$ cat config.mk
export PLATFORM = ihp-sg13g2
export DESIGN_NAME = approx_mul_arbiter
export DESIGN_NICKNAME = d
export VERILOG_FILES = /design/src/rtl/approx_mul_arbiter.sv
export SDC_FILE = /design/constraint.sdc
export NUM_CORES = 1
export LEC_CHECK = 0
export BUFFER_PORTS_ARGS = -buffer_cell sg13g2_buf_2
export CAP_MARGIN = 15
export CORE_MARGIN = 17
export CORE_UTILIZATION = 60
export DETAILED_ROUTE_END_ITERATION = 8
export HOLD_SLACK_MARGIN = 0.05
export PLACE_DENSITY = 0.88
export SLEW_MARGIN = 0
export SYNTH_ARGS = -nofsm -noshare
export SYNTH_HDL_FRONTEND = slang
export SYNTH_SLANG_ARGS = --single-unit
export TNS_END_PERCENT = 10
$ cat constraint.sdc
create_clock -name clk -period 2.5 [get_ports clk]
set_clock_uncertainty 0.05 [all_clocks]
set_input_delay 0.5 -clock clk [delete_from_list [all_inputs] [get_ports clk]]
set_output_delay 0.5 -clock clk [all_outputs]
set_load 0.01 [all_outputs]
$ cat src/rtl/approx_mul_arbiter.sv
// approx_mul_arbiter
// Round-robin front end that shares one pipelined 8x8 multiplier among NREQ
// requesters. Each issued operand pair carries its requester ID down a LAT-deep
// tag pipeline. The result is captured into a DEPTH-entry response FIFO, which
// has a valid/ready output.
//
// The credit scheme allows an issue only while the FIFO entries plus the ops in
// flight total less than DEPTH. Every op that is in flight therefore already
// owns a FIFO slot.
//
// mul_product is sampled in the cycle in which tag stage LAT-1 holds the op.
// That cycle comes LAT-1 clock edges after mul_a/mul_b were registered.
module approx_mul_arbiter #(
  parameter int NREQ  = 4,
  parameter int LAT   = 2,
  parameter int DEPTH = 4,
  parameter int IDW   = $clog2(NREQ)
) (
  input  logic              clk,
  input  logic              rst,
  input  logic [NREQ-1:0]   req_valid,
  output logic [NREQ-1:0]   req_ready,
  input  logic [NREQ*8-1:0] req_a,
  input  logic [NREQ*8-1:0] req_b,
  output logic [7:0]        mul_a,
  output logic [7:0]        mul_b,
  input  logic [15:0]       mul_product,
  output logic              rsp_valid,
  input  logic              rsp_ready,
  output logic [IDW-1:0]    rsp_id,
  output logic [15:0]       rsp_product,
  output logic              busy
);

  localparam int PW = (DEPTH > 1) ? $clog2(DEPTH) : 1;
  localparam int CW = $clog2(DEPTH + 1);
  localparam int OW = $clog2(DEPTH + LAT + 1);

  // round-robin pointer: last granted requester
  logic [IDW-1:0] ptr_q, ptr_d;

  // operand registers feeding the multiplier
  logic [7:0] mul_a_q, mul_a_d;
  logic [7:0] mul_b_q, mul_b_d;

  // tag pipeline
  logic [LAT-1:0] tag_vld_q, tag_vld_d;
  logic [IDW-1:0] tag_id_q [LAT];
  logic [IDW-1:0] tag_id_d [LAT];

  // response FIFO
  logic [IDW-1:0] fid_q   [DEPTH];
  logic [IDW-1:0] fid_d   [DEPTH];
  logic [15:0]    fprod_q [DEPTH];
  logic [15:0]    fprod_d [DEPTH];
  logic [PW-1:0]  wr_ptr_q, wr_ptr_d;
  logic [PW-1:0]  rd_ptr_q, rd_ptr_d;
  logic [CW-1:0]  count_q, count_d;

  // arbitration / credit
  logic [IDW-1:0] cand;
  logic [IDW-1:0] win_id;
  logic           win_found;
  logic [OW-1:0]  inflight;
  logic [OW-1:0]  occ;
  logic           issue_ok;
  logic           hs;
  logic [7:0]     win_a;
  logic [7:0]     win_b;
  logic           push;
  logic           pop;

  function automatic logic [PW-1:0] ptr_inc(input logic [PW-1:0] p);
    return (p == PW'(DEPTH - 1)) ? '0 : p + PW'(1);
  endfunction

  // Pick the first valid requester after the pointer, wrapping around.
  always_comb begin
    win_found = 1'b0;
    win_id    = '0;
    cand      = '0;
    for (int k = 1; k <= NREQ; k++) begin
      cand = IDW'((int'(ptr_q) + k) % NREQ);
      if (!win_found && req_valid[cand]) begin
        win_found = 1'b1;
        win_id    = cand;
      end
    end
  end

  // Ops in flight plus FIFO entries are the slots already spoken for.
  always_comb begin
    inflight = '0;
    for (int i = 0; i < LAT; i++) begin
      inflight = inflight + OW'(tag_vld_q[i]);
    end
    occ      = OW'(count_q) + inflight;
    issue_ok = (occ < OW'(DEPTH));
  end

  // Grant and operand mux; at most one ready bit, held low during reset.
  always_comb begin
    hs        = win_found && issue_ok && !rst;
    req_ready = '0;
    if (hs) begin
      req_ready[win_id] = 1'b1;
    end
    win_a   = req_a[{win_id, 3'b000} +: 8];
    win_b   = req_b[{win_id, 3'b000} +: 8];
    mul_a_d = hs ? win_a : mul_a_q;
    mul_b_d = hs ? win_b : mul_b_q;
    ptr_d   = hs ? win_id : ptr_q;
  end

  // Tag pipeline shifts every cycle; stage 0 is loaded only on a handshake.
  always_comb begin
    tag_vld_d[0] = hs;
    tag_id_d[0]  = win_id;
    for (int i = 1; i < LAT; i++) begin
      tag_vld_d[i] = tag_vld_q[i-1];
      tag_id_d[i]  = tag_id_q[i-1];
    end
  end

  // FIFO next state: the last tag stage pushes, and the consumer handshake pops.
  always_comb begin
    push     = tag_vld_q[LAT-1];
    pop      = rsp_ready && (count_q != '0);
    fid_d    = fid_q;
    fprod_d  = fprod_q;
    wr_ptr_d = wr_ptr_q;
    rd_ptr_d = rd_ptr_q;
    if (push) begin
      fid_d[wr_ptr_q]   = tag_id_q[LAT-1];
      fprod_d[wr_ptr_q] = mul_product;
      wr_ptr_d          = ptr_inc(wr_ptr_q);
    end
    if (pop) begin
      rd_ptr_d = ptr_inc(rd_ptr_q);
    end
    count_d = count_q + CW'(push) - CW'(pop);
  end

  // State registers with synchronous reset.
  always_ff @(posedge clk) begin
    if (rst) begin
      ptr_q     <= IDW'(NREQ - 1);
      mul_a_q   <= '0;
      mul_b_q   <= '0;
      tag_vld_q <= '0;
      for (int i = 0; i < LAT; i++) begin
        tag_id_q[i] <= '0;
      end
      for (int i = 0; i < DEPTH; i++) begin
        fid_q[i]   <= '0;
        fprod_q[i] <= '0;
      end
      wr_ptr_q <= '0;
      rd_ptr_q <= '0;
      count_q  <= '0;
    end else begin
      ptr_q     <= ptr_d;
      mul_a_q   <= mul_a_d;
      mul_b_q   <= mul_b_d;
      tag_vld_q <= tag_vld_d;
      tag_id_q  <= tag_id_d;
      fid_q     <= fid_d;
      fprod_q   <= fprod_d;
      wr_ptr_q  <= wr_ptr_d;
      rd_ptr_q  <= rd_ptr_d;
      count_q   <= count_d;
    end
  end

  // A push into a full FIFO would overwrite the head; credits must prevent it.
  always_ff @(posedge clk) begin
    if (!rst) begin
      assert (!(push && (count_q == CW'(DEPTH))));
    end
  end

  // While the FIFO is empty the head reads as zero, so the reset values are defined.
  always_comb begin
    rsp_valid   = (count_q != '0);
    rsp_id      = rsp_valid ? fid_q[rd_ptr_q]   : '0;
    rsp_product = rsp_valid ? fprod_q[rd_ptr_q] : '0;
    busy        = (|tag_vld_q) || rsp_valid;
    mul_a       = mul_a_q;
    mul_b       = mul_b_q;
  end

endmodule

==> results.md, run 1 <==
* Outcome: complete, but fails checks
* Failing checks: fanout limit
* Routed wire length at about 20 mm
* CP Class: in -> out
* Clock Sinks at a little over 100
* H-tree depth at 4
* Mean post-synth cell area at 18.8 sq um
* Yosys warnings at 1
* Initial antenna violation count at 0
* Worst-margin pin slew at around 0.38 ns
* Sw Pwr at around 0.65 mW
* Initial Utilization at 0.623
* Period minus WS final at between 2 and 2.5 ns
* Post-synthesis simple-gate area fraction at 0.183
* Worst-Skew Late Latency at between 0.3 and 0.4 ns
* Mapped Area at roughly 10000 sq um
* Setup_tns at 0 ns
* Switch share at 0.171
* Relative slew slack at 0.850
* Max Slew Vio Count at 0
* Die Ht at around 160 um
* Critical path origin: req_valid[0]
* Share of layout cells above drive strength 1 at 0.184
* Worst Path Arrival at 1.48 ns
* Seq cells post-synth at just over 100
* Tcrit/Tclk final at 0.811
* Compound-cell area share of the yosys netlist at 0.0798
* Post-CTS sizing at 0
* Via density at approximately 5.7
* DR pass1 iterations at 4
* CTS Buf Count at 17
* Io pins at around 130
* Total GRT Usage at 0.104
* VDD IR-drop max at about 6.6 mV
* Clock Path Buffers at 2
* Routability cong. at 0.657
* Worst Setup Start Kind: input pin
* CTS tree: done
* Grt ovf at 0
* N_diodes at 0
* Register area at about 5000 sq um
* Multi-input combinational cell area at approximately 4300 sq um
* Leakage at about 320 nW
* Power share of the combinational group at 0.138
* Die W at ~160 um
* Fin cells at 792
* Die footprint at 26,500 sq um
* Critical Path RT at ~2 ns
* Vias at around 4,500
* DR iter-0 viols at between 200 and 250
* Reg2reg start: ptr_q[0]$_SDFFE_PP1P_
* Postcts setup bufs at 0
* Rows at 33
* Seq pwr share at 0.628
* Antenna Nets Post-Route at 0
* RSZ-0062 raised after global routing: no
* Cell Int Power at 3.14 mW
* Placed cells at 766
* Layout Nets at 872
* CTS Root Cell: buf_4
* Post-detail-place hpwl at between 15 and 20 mm
* Main combinational cell family by area after synthesis: simple AND/OR/NAND/NOR gates
* Area of the core at about 16,000 sq um
* Hold buffer count at CTS at 0
* Mux cell area share after synthesis at 0.163
* Maxcap violations at 0
* Vias in the first global route at 4,694
* Largest net degree at the start of global routing at 17
* Power share of the clock group at 0.234
* FF-to-FF path depth at 6
* Max Clk Rate at approximately 500 MHz
* Drt wl/cell at around 25 um
* Xor/xnor share of the synthesized area at 0.00583
* Final Hold Fails at 0
* First-pass GRT wire length at about 32 mm
* Clock Pin Slew Worst Setup and Hold Paths at roughly 0.04 ns
* FF-to-FF End: mul_b[7]$_SDFFE_PP0P_
* FILL cells at approximately 660
* Sequential share of the synthesized area at 0.507
* Tapcells at 0
* Syn Inst Count at 530
* CP Capture Point: req_ready[2]
* Final setup violation count at 0
* IO Port Bufs at 126
* CP endpoint kind: output port
* Area growth from synthesis to layout at 21.6%
* Worst Hold Class: reg -> reg
* Synth cell types at 28
* DRC at 0
* Max-fanout violation count at 1
* Crit-path max FO at 8
* Power Dens Cells at approximately 310 nW/um^2
* FF-to-FF setup slack at ~0.86 ns
* Post-layout util at 0.758
==> cell usage in the layout, fill, tap and decap left out, types with 2 or more instances in the layout <==
cell	netlist	layout
buf_1	21	53
nor2_1	10	10
and2_1	20	20
buf_2	18	128
tiehi	1	103
nand2_1	149	149
mux2_1	18	18
xor2_1	2	2
o21ai_1	7	7
nor2b_1	25	25
or2_1	5	5
nand2b_1	8	8
nor3_1	5	5
dfrbpq_1	103	103
a21oi_1	79	79
xnor2_1	2	2
inv_1	6	15
mux4_1	34	34
or3_1	3	3
buf_8	2	16
==> flip-flops by register name, summed over array words and instances, names as in the netlist <==
name	count
fprod_q	64
tag_id_q	2
tag_id_d	2
tag_vld_q	2
rd_ptr_q	2
count_q	3
mul_b	8
fid_q	8
wr_ptr_q	2
mul_a	8
ptr_q	2
==> how the worst min path moves through the flow <==
stage | startpoint | to | slack, ns | cells after the start
final | tag_id_d[1]$_SDFF_PP0_ | tag_id_q[1]$_SDFF_PP0_ | 0.21 | 1
after global routing | tag_id_d[1]$_SDFF_PP0_ | tag_id_q[1]$_SDFF_PP0_ | 0.23 | 1
after CTS | tag_id_d[1]$_SDFF_PP0_ | tag_id_q[1]$_SDFF_PP0_ | 0.21 | 1
after detailed placement | tag_id_d[1]$_SDFF_PP0_ | tag_id_q[1]$_SDFF_PP0_ | 0.20 | 1
after global placement | tag_id_d[1]$_SDFF_PP0_ | tag_id_q[1]$_SDFF_PP0_ | 0.20 | 1
after floorplan | tag_id_d[0]$_SDFF_PP0_ | tag_id_q[0]$_SDFF_PP0_ | 0.20 | 1
==> power by group through the flow <==
| stage | Sequential [mW] | Clock, mW | Combinational (mW) |
|---|---|---|---|
| 2_1_floorplan | 2.40 | 0 | 0.390 |
| 3_3_place_gp | 2.40 | 0 | 0.505 |
| 3_5_place_dp | 2.40 | 0 | 0.519 |
| 4_1_cts | 2.38 | 0.897 | 0.520 |
| 5_1_grt | 2.38 | 0.959 | 0.564 |
| 6_report | 2.38 | 0.888 | 0.523 |
==> cells by family after synthesis <==
| group | Yosys count |
|---|---|
| other cells | 1 |
| compound gates | 87 |
| mux | 52 |
| simple gates | 230 |
| buf+inv | 53 |
| flops | 103 |
| xor+xnor | 4 |
==> cells in the mapped netlist, drive strengths merged <==
cell type,instances,area share
o21ai,7,0.0064
nor4,1,0.0011
a21oi,79,0.072
nor2,10,0.0073
xnor2,2,0.0029
nor3,5,0.0046
buf,47,0.058
inv,6,0.0033
and2,20,0.018
mux4,34,0.13
mux2,18,0.033
and3,1,0.0013
xor2,2,0.0029
tiehi,1,0.00073
or2,5,0.0046
or3,3,0.0038
nand2b,9,0.0087
nand3,1,0.00091
dfrbpq,103,0.51
nand2,149,0.11
a221oi,1,0.0015
nor2b,25,0.023
nand3b,1,0.0013
==> routing by layer <==
layer,track usage,wire length (um),vias up
Metal1,-,-,2323
Metal2,0.269,10200,2051
Metal3,0.157,8700,145
Metal4,0.00431,828,4
Metal5,0,13,-
==> stage by stage <==
stage | setup WS (ns) | power (mW) | hold WS [ns] | area, sq um
3_5_place_dp | 0.472 | 2.92 | 0.202 | 11700
3_3_place_gp | 0.544 | 2.90 | 0.200 | 11700
2_1_floorplan | 0.786 | 2.79 | 0.196 | 10700
4_1_cts | 0.469 | 3.80 | 0.215 | 12100
6_report | 0.471 | 3.79 | 0.212 | 12100
5_1_grt | 0.372 | 3.91 | 0.227 | 12100
==> final cells by class <==
class | instances | area share
inverter | 6 | 0.00270
clock inverter | 9 | 0.00404
timing repair buffer | 181 | 0.128
sequential | 103 | 0.417
multi-input combinational | 373 | 0.355
clock buffer | 17 | 0.0324
tie | 103 | 0.0617
==> worst max-delay path, cell delays in order <==
cell and delay, ns:
buf_2 0.07, o21ai_1 0.10, nand2b_1 0.08, nor2b_1 0.33
inv_1 0.15, nor3_1 0.12, buf_2 0.12
Note: power is estimated with default switching activity, not from simulation.
==> run 2: changes to the inputs <==
CORE_UTILIZATION = 50   (was 60)
PLACE_DENSITY = 0.78   (was 0.88)
clock period = 1.85 ns   (was 2.5 ns; I/O delays follow)
==> results.md, run 2 (synthesis results as in run 1) <==
* Leakage at 500 nW
* CP Class: reg -> out
* Tcrit/Tclk final at 0.948
* Hold wc startpoint: rst
* Outcome: complete, but fails checks
* Clock Sinks at 103
* FF-to-FF path depth at 8
* Die footprint at 30,700 sq um
* FF-to-FF setup slack at approximately 0.38 ns
* Final Hold Fails at 0
* Drt wl/cell at 25.1 um
* IO Port Bufs at between 100 and 150
* Antenna Nets Post-Route at 0
* Clock Pin Slew Worst Setup and Hold Paths at ~0.030 ns
* Reg2reg start: ptr_q[0]$_SDFFE_PP1P_
* Vias in the first global route at around 4,700
* Area growth from synthesis to layout at 25.6%
* Failing checks: fanout limit
* Maxcap violations at 0
* Max Slew Vio Count at 0
* Relative slew slack at 0.877
* Most frequent cells in the layout: nand2_1 (149), buf_2 (127), dfrbpq_1 (103), tiehi (103), a21oi_1 (79)
* Vias at ~4,400
* VDD IR-drop max at a little over 10 mV
* Setup_tns at 0 ns
* Register area at between 5000 and 6000 sq um
* CTS Root Cell: buf_8
* Area of the core at ~19,000 sq um
* Post-detail-place hpwl at ~16 mm
* Initial antenna violation count at 0
* DRC at 0
* Worst-margin pin slew at between 0.3 and 0.4 ns
* CP endpoint kind: output port
* DR pass1 iterations at 4
* Post-layout util at 0.653
* Rows at 36
* Final setup violation count at 0
* Worst-Skew Late Latency at between 0.2 and 0.3 ns
* Layout Nets at 872
* RSZ-0062 raised after global routing: no
* Largest reg by FF count: fprod_q
* DR iter-0 viols at between 200 and 250
* Multi-input combinational cell area at approximately 4300 sq um
* Tapcells at 0
* Worst hold endpoint: count_q[1]$_SDFF_PP0_
* Total GRT Usage at 0.0910
* Via density at about 5.6
* Max reg flops at 64
* Period minus WS final at between 1.5 and 2 ns
* Critical Path RT at 1.43 ns
* CTS tree: done
* Worst Path Arrival at between 1 and 1.5 ns
* Min-Delay Path Depth at 2
* Metal4 WL at approximately 500 um
* Most common cell after layout, fill and taps aside: nand2_1
* Die W at between 150 and 200 um
* Routability cong. at between 0.6 and 0.7
* Power Dens Cells at between 400 and 500 nW/um^2
* Die Ht at approximately 180 um
* Worst Hold Class: in -> reg
* Worst Setup Start Kind: flip-flop
* Share of layout cells above drive strength 1 at 0.189
* WL Metal3 at roughly 9 mm
* Initial Utilization at 0.520
* CTS Buf Count at 17
* Metal2 WL at 10.2 mm
* Crit-path max FO at 8
* H-tree depth at 4
* N_diodes at 0
* Clock Path Buffers at 2
* Max Clk Rate at 570 MHz
* Routed wire length at 19.9 mm
* Io pins at between 100 and 150
* FF-to-FF End: mul_a[4]$_SDFFE_PP0P_
* FILL cells at just under 900
* Max-fanout violation count at 1
* Grt ovf at 0
* First-pass GRT wire length at 32.1 mm
* Largest net degree at the start of global routing at 17
* Hold buffer count at CTS at 0
[run 2: cell count changes in the layout (fill, tap and decap cells not counted)]
cell    before  now
buf_16       0   16
buf_8       16    2
buf_1       53   50
buf_4        1    3
buf_2      128  127
or3_1        3    2
or3_2        0    1
[run 2: cell type report]
| class | instances | share of cell area |
|---|---|---|
| Sequential cell | 103 | 0.403 |
| Inverter | 6 | 0.00261 |
| Tie cell | 103 | 0.0598 |
| Clock buffer | 17 | 0.0599 |
| Multi-Input combinational cell | 373 | 0.344 |
| Clock inverter | 9 | 0.00392 |
| Timing Repair Buffer | 181 | 0.127 |
[run 2: layer usage]
| layer | share of wire | global-route usage | vias up |
|---|---|---|---|
| Metal3 | 0.46 | 0.143 | 98 |
| Metal2 | 0.51 | 0.229 | 2017 |
| Metal4 | 0.025 | 0.00132 | 0 |
| Metal5 | 0 | 0 | - |
| Metal1 | - | - | 2323 |
[run 2: worst max-delay path, cell delays in order (launching register included)]
cell      delay (ns)
dfrbpq_1        0.35
buf_1           0.31
mux4_1          0.20
and2_1          0.08
buf_2           0.08
[run 2: timing repair]
item                                    in CTS  in global routing
gates resized for setup                      0                  1
setup buffers                                0                  4
hold endpoints to repair                     0                  0
endpoints found under the setup margin       0                  4
[run 2: metrics by stage]
| stage | instances | worst slack (ns) | hold slack, ns | cell area, sq um | power, mW |
|---|---|---|---|---|---|
| final | 792 | 0.0971 | 0.188 | 12500 | 5.90 |
| after detailed placement | 762 | 0.141 | 0.204 | 11700 | 3.96 |
| after floorplan | 632 | 0.396 | 0.196 | 10700 | 3.77 |
| after global routing | 792 | 0.000237 | 0.185 | 12500 | 6.08 |
| after CTS | 788 | 0.0458 | 0.182 | 12500 | 5.93 |
| after global placement | 762 | 0.210 | 0.201 | 11700 | 3.94 |
[run 2: power breakdown]
group	switching, mW	internal [mW]
logic	0.297	0.424
registers	0.0486	3.17
clock network	0.648	1.31
[run 2: worst max path at each step]
stage                     slack, ns                startpoint                    end  depth (start not counted)
after floorplan                0.40              req_valid[3]           req_ready[0]                          6
after global placement         0.21              req_valid[0]  mul_b[1]$_SDFFE_PP0P_                          8
after detailed placement       0.14              req_valid[3]  mul_a[4]$_SDFFE_PP0P_                          7
after CTS                      0.05     ptr_q[0]$_SDFFE_PP1P_           req_ready[2]                          6
after global routing         0.0002  rd_ptr_q[1]$_SDFFE_PP0P_         rsp_product[8]                          4
final                           0.1  rd_ptr_q[1]$_SDFFE_PP0P_         rsp_product[9]                          4
==> run 3: changes to the inputs <==
ABC_AREA = 1   (was unset)
CORE_UTILIZATION = 51   (was 50)
PLACE_DENSITY = 0.79   (was 0.78)
==> results.md, run 3 <==
* Critical path origin: ptr_q[1]$_SDFFE_PP1P_
* Clock Pin Slew Worst Setup and Hold Paths at roughly 0.03 ns
* Hold buffer count at CTS at 0
* N_diodes at 0
* Final setup violation count at 0
* Pre-CTS setup slack at between 0.05 and 0.06 ns
* Worst-margin pin slew at 0.486 ns
* Most frequent cells in the layout: a21oi_1 (146), buf_2 (137), o21ai_1 (113)
* Final worst setup slack at 0.0188 ns
* Layout Nets at approximately 1,100
* H-tree depth at 4
* Die footprint at 32,100 sq um
* Fin cells at about 1,000
* CTS Buf Count at 17
* CP most frequent cell: nand2_2
* Largest net degree at the start of global routing at 17
* Biggest cell delay along the critical path at 0.27 ns
* DR pass1 iterations at 4
* Period minus WS final at ~1.8 ns
* Synth cell count leaders: a21oi_1 (146), o21ai_1 (113), inv_1 (105)
* Top_reg_cell synth: dfrbpq_1
* VDD IR-drop max at 8.18 mV
* Max Slew Vio Count at 0
* IO Port Bufs at 126
* Worst-Skew Late Latency at ~0.29 ns
* Slowest CP cell: dfrbpq_1
* Area of the core at between 20,000 and 25,000 sq um
* Mean post-synth cell area at about 14 sq um
* Maxcap violations at 0
* Failing checks: fanout limit
* Leakage at 486 nW
* CP Cell Sequence: xor2_1 > nand2_2 > nand2_1 > nand2_2 > nand2_2 > a21oi_2 > buf_2 > nor3_2 > buf_2
* Routability cong. at 0.613
* Ranking of synthesized cells by area: dfrbpq_1 (47%), a21oi_1 (12%), o21ai_1 (9.5%), inv_1 (5.3%), nand2_1 (4.3%)
* Most common cell after layout, fill and taps aside: a21oi_1
* CP Class: reg -> out
* Sequential share of the synthesized area at 0.470
* Final Hold Fails at 0
* DR iter-0 viols at between 200 and 250
* Seq cells post-synth at 103
* Crit-path max FO at 7
* Share of layout cells above drive strength 1 at 0.232
* Dominant cell type by area after synthesis: dfrbpq_1
* Outcome: complete, but fails checks
* Hold wc startpoint: tag_id_d[0]$_SDFF_PP0_
* Synth cell types at 27
* Yosys warnings at 1
* CP bufs+invs at 2
* Vias at around 5,600
* Antenna Nets Post-Route at 0
* Power Dens Cells at approximately 660 nW/um^2
* Initial antenna violation count at 0
* Via density at approximately 5.4
* Top cell type's share of synthesized area at 0.470
* Io pins at 127
* Clock Path Buffers at 2
* Max reg flops at 64
* CP Capture Point: req_ready[0]
* FF-to-FF setup slack at around 0.11 ns
* Tcrit/Tclk final at 0.990
* DRC at 0
* Top delay family on crit path: simple AND/OR/NAND/NOR gates
* Routed wire length at between 20 and 25 mm
* Placed cells at between 900 and 1,000
* Max Clk Rate at about 550 MHz
* Die W at roughly 180 um
* Largest reg by FF count: fprod_q
* Clock Sinks at ~100
* Die Ht at about 180 um
* Worst Path Arrival at about 1.4 ns
* Cell count along the critical path at 9
* Vias in the first global route at approximately 5,700
* CTS tree: done
* Syn Inst Count at 747
* CTS Root Cell: buf_8
* First-pass GRT wire length at roughly 34 mm
* RSZ-0062 raised after global routing: yes
* FF-to-FF path depth at 14
* Post-detail-place hpwl at 17.2 mm
* Worst Hold Slack at around 0.21 ns
* Tapcells at 0
* Reg2reg start: ptr_q[0]$_SDFFE_PP1P_
* Post-layout util at 0.674
* Grt ovf at 0
* Most instantiated library cell after synthesis: a21oi_1
* Drt wl/cell at 21.0 um
* Worst Hold Class: reg -> reg
* Initial Utilization at 0.532
* Total GRT Usage at 0.0917
* Area growth from synthesis to layout at 26.7%
* Mapped Area at between 10,000 and 15,000 sq um
* Critical Path RT at approximately 1.4 ns
* Worst Setup Start Kind: flip-flop
* FF-to-FF End: mul_a[4]$_SDFFE_PP0P_
* CP endpoint kind: output port
* Rows at 37
* Max-fanout violation count at 1
* Relative slew slack at 0.806
run 3: how the worst min path moves through the flow:
stage / cells after the start / to
final: 1 / tag_id_q[0]$_SDFF_PP0_
after global routing: 3 / fprod_q[12]$_SDFFE_PP0P_
after CTS: 3 / fprod_q[12]$_SDFFE_PP0P_
after detailed placement: 1 / tag_id_q[0]$_SDFF_PP0_
after global placement: 1 / tag_id_q[1]$_SDFF_PP0_
after floorplan: 1 / tag_id_q[0]$_SDFF_PP0_
run 3: final cells by class:
cell class / count / area, sq um
Sequential cell: 103 / 5050
Multi-Input combinational cell: 477 / 4500
Timing Repair Buffer: 224 / 1910
Inverter: 108 / 604
Clock inverter: 9 / 49.0
Tie cell: 103 / 748
Fill cell: 1032 / 6590
Clock buffer: 17 / 749
run 3: logic make-up after synthesis:
| kind of cell | share of synthesized area |
|---|---|
| buffers and inverters | 0.115 |
| other | 0.000675 |
| AND/OR/NAND/NOR | 0.187 |
| XOR/XNOR | 0.00811 |
| AO/OA/AOI/OAI | 0.220 |
| flip-flops | 0.470 |
run 3: through the flow:
step	TNS, ns	total power [mW]	instance area (sq um)
floorplan	0	6.26	11500
global placement	0	6.79	12600
detailed placement	0	6.83	12600
CTS	-0.00570	8.84	13400
global route	-0.474	9.49	13600
finish	0	9.00	13600
run 3: report_power, final:
| group | switching [mW] | internal [mW] |
|---|---|---|
| logic | 2.11 | 1.33 |
| registers | 0.143 | 3.47 |
| clock network | 0.646 | 1.31 |
| total | 2.89 | 6.11 |
run 3: layer usage:
layer | vias to the layer above | GRT usage | wire (um)
Metal5 | - | 0 | 33
Metal4 | 2 | 0.000561 | 374
Metal3 | 97 | 0.152 | 10000
Metal2 | 2489 | 0.221 | 11400
Metal1 | 3008 | - | -
run 3: repair_timing:
item                                    CTS  global route
pin swaps                                 1            10
endpoints found under the setup margin    5            24
gates resized for setup                   6            18
setup buffers                             3            15
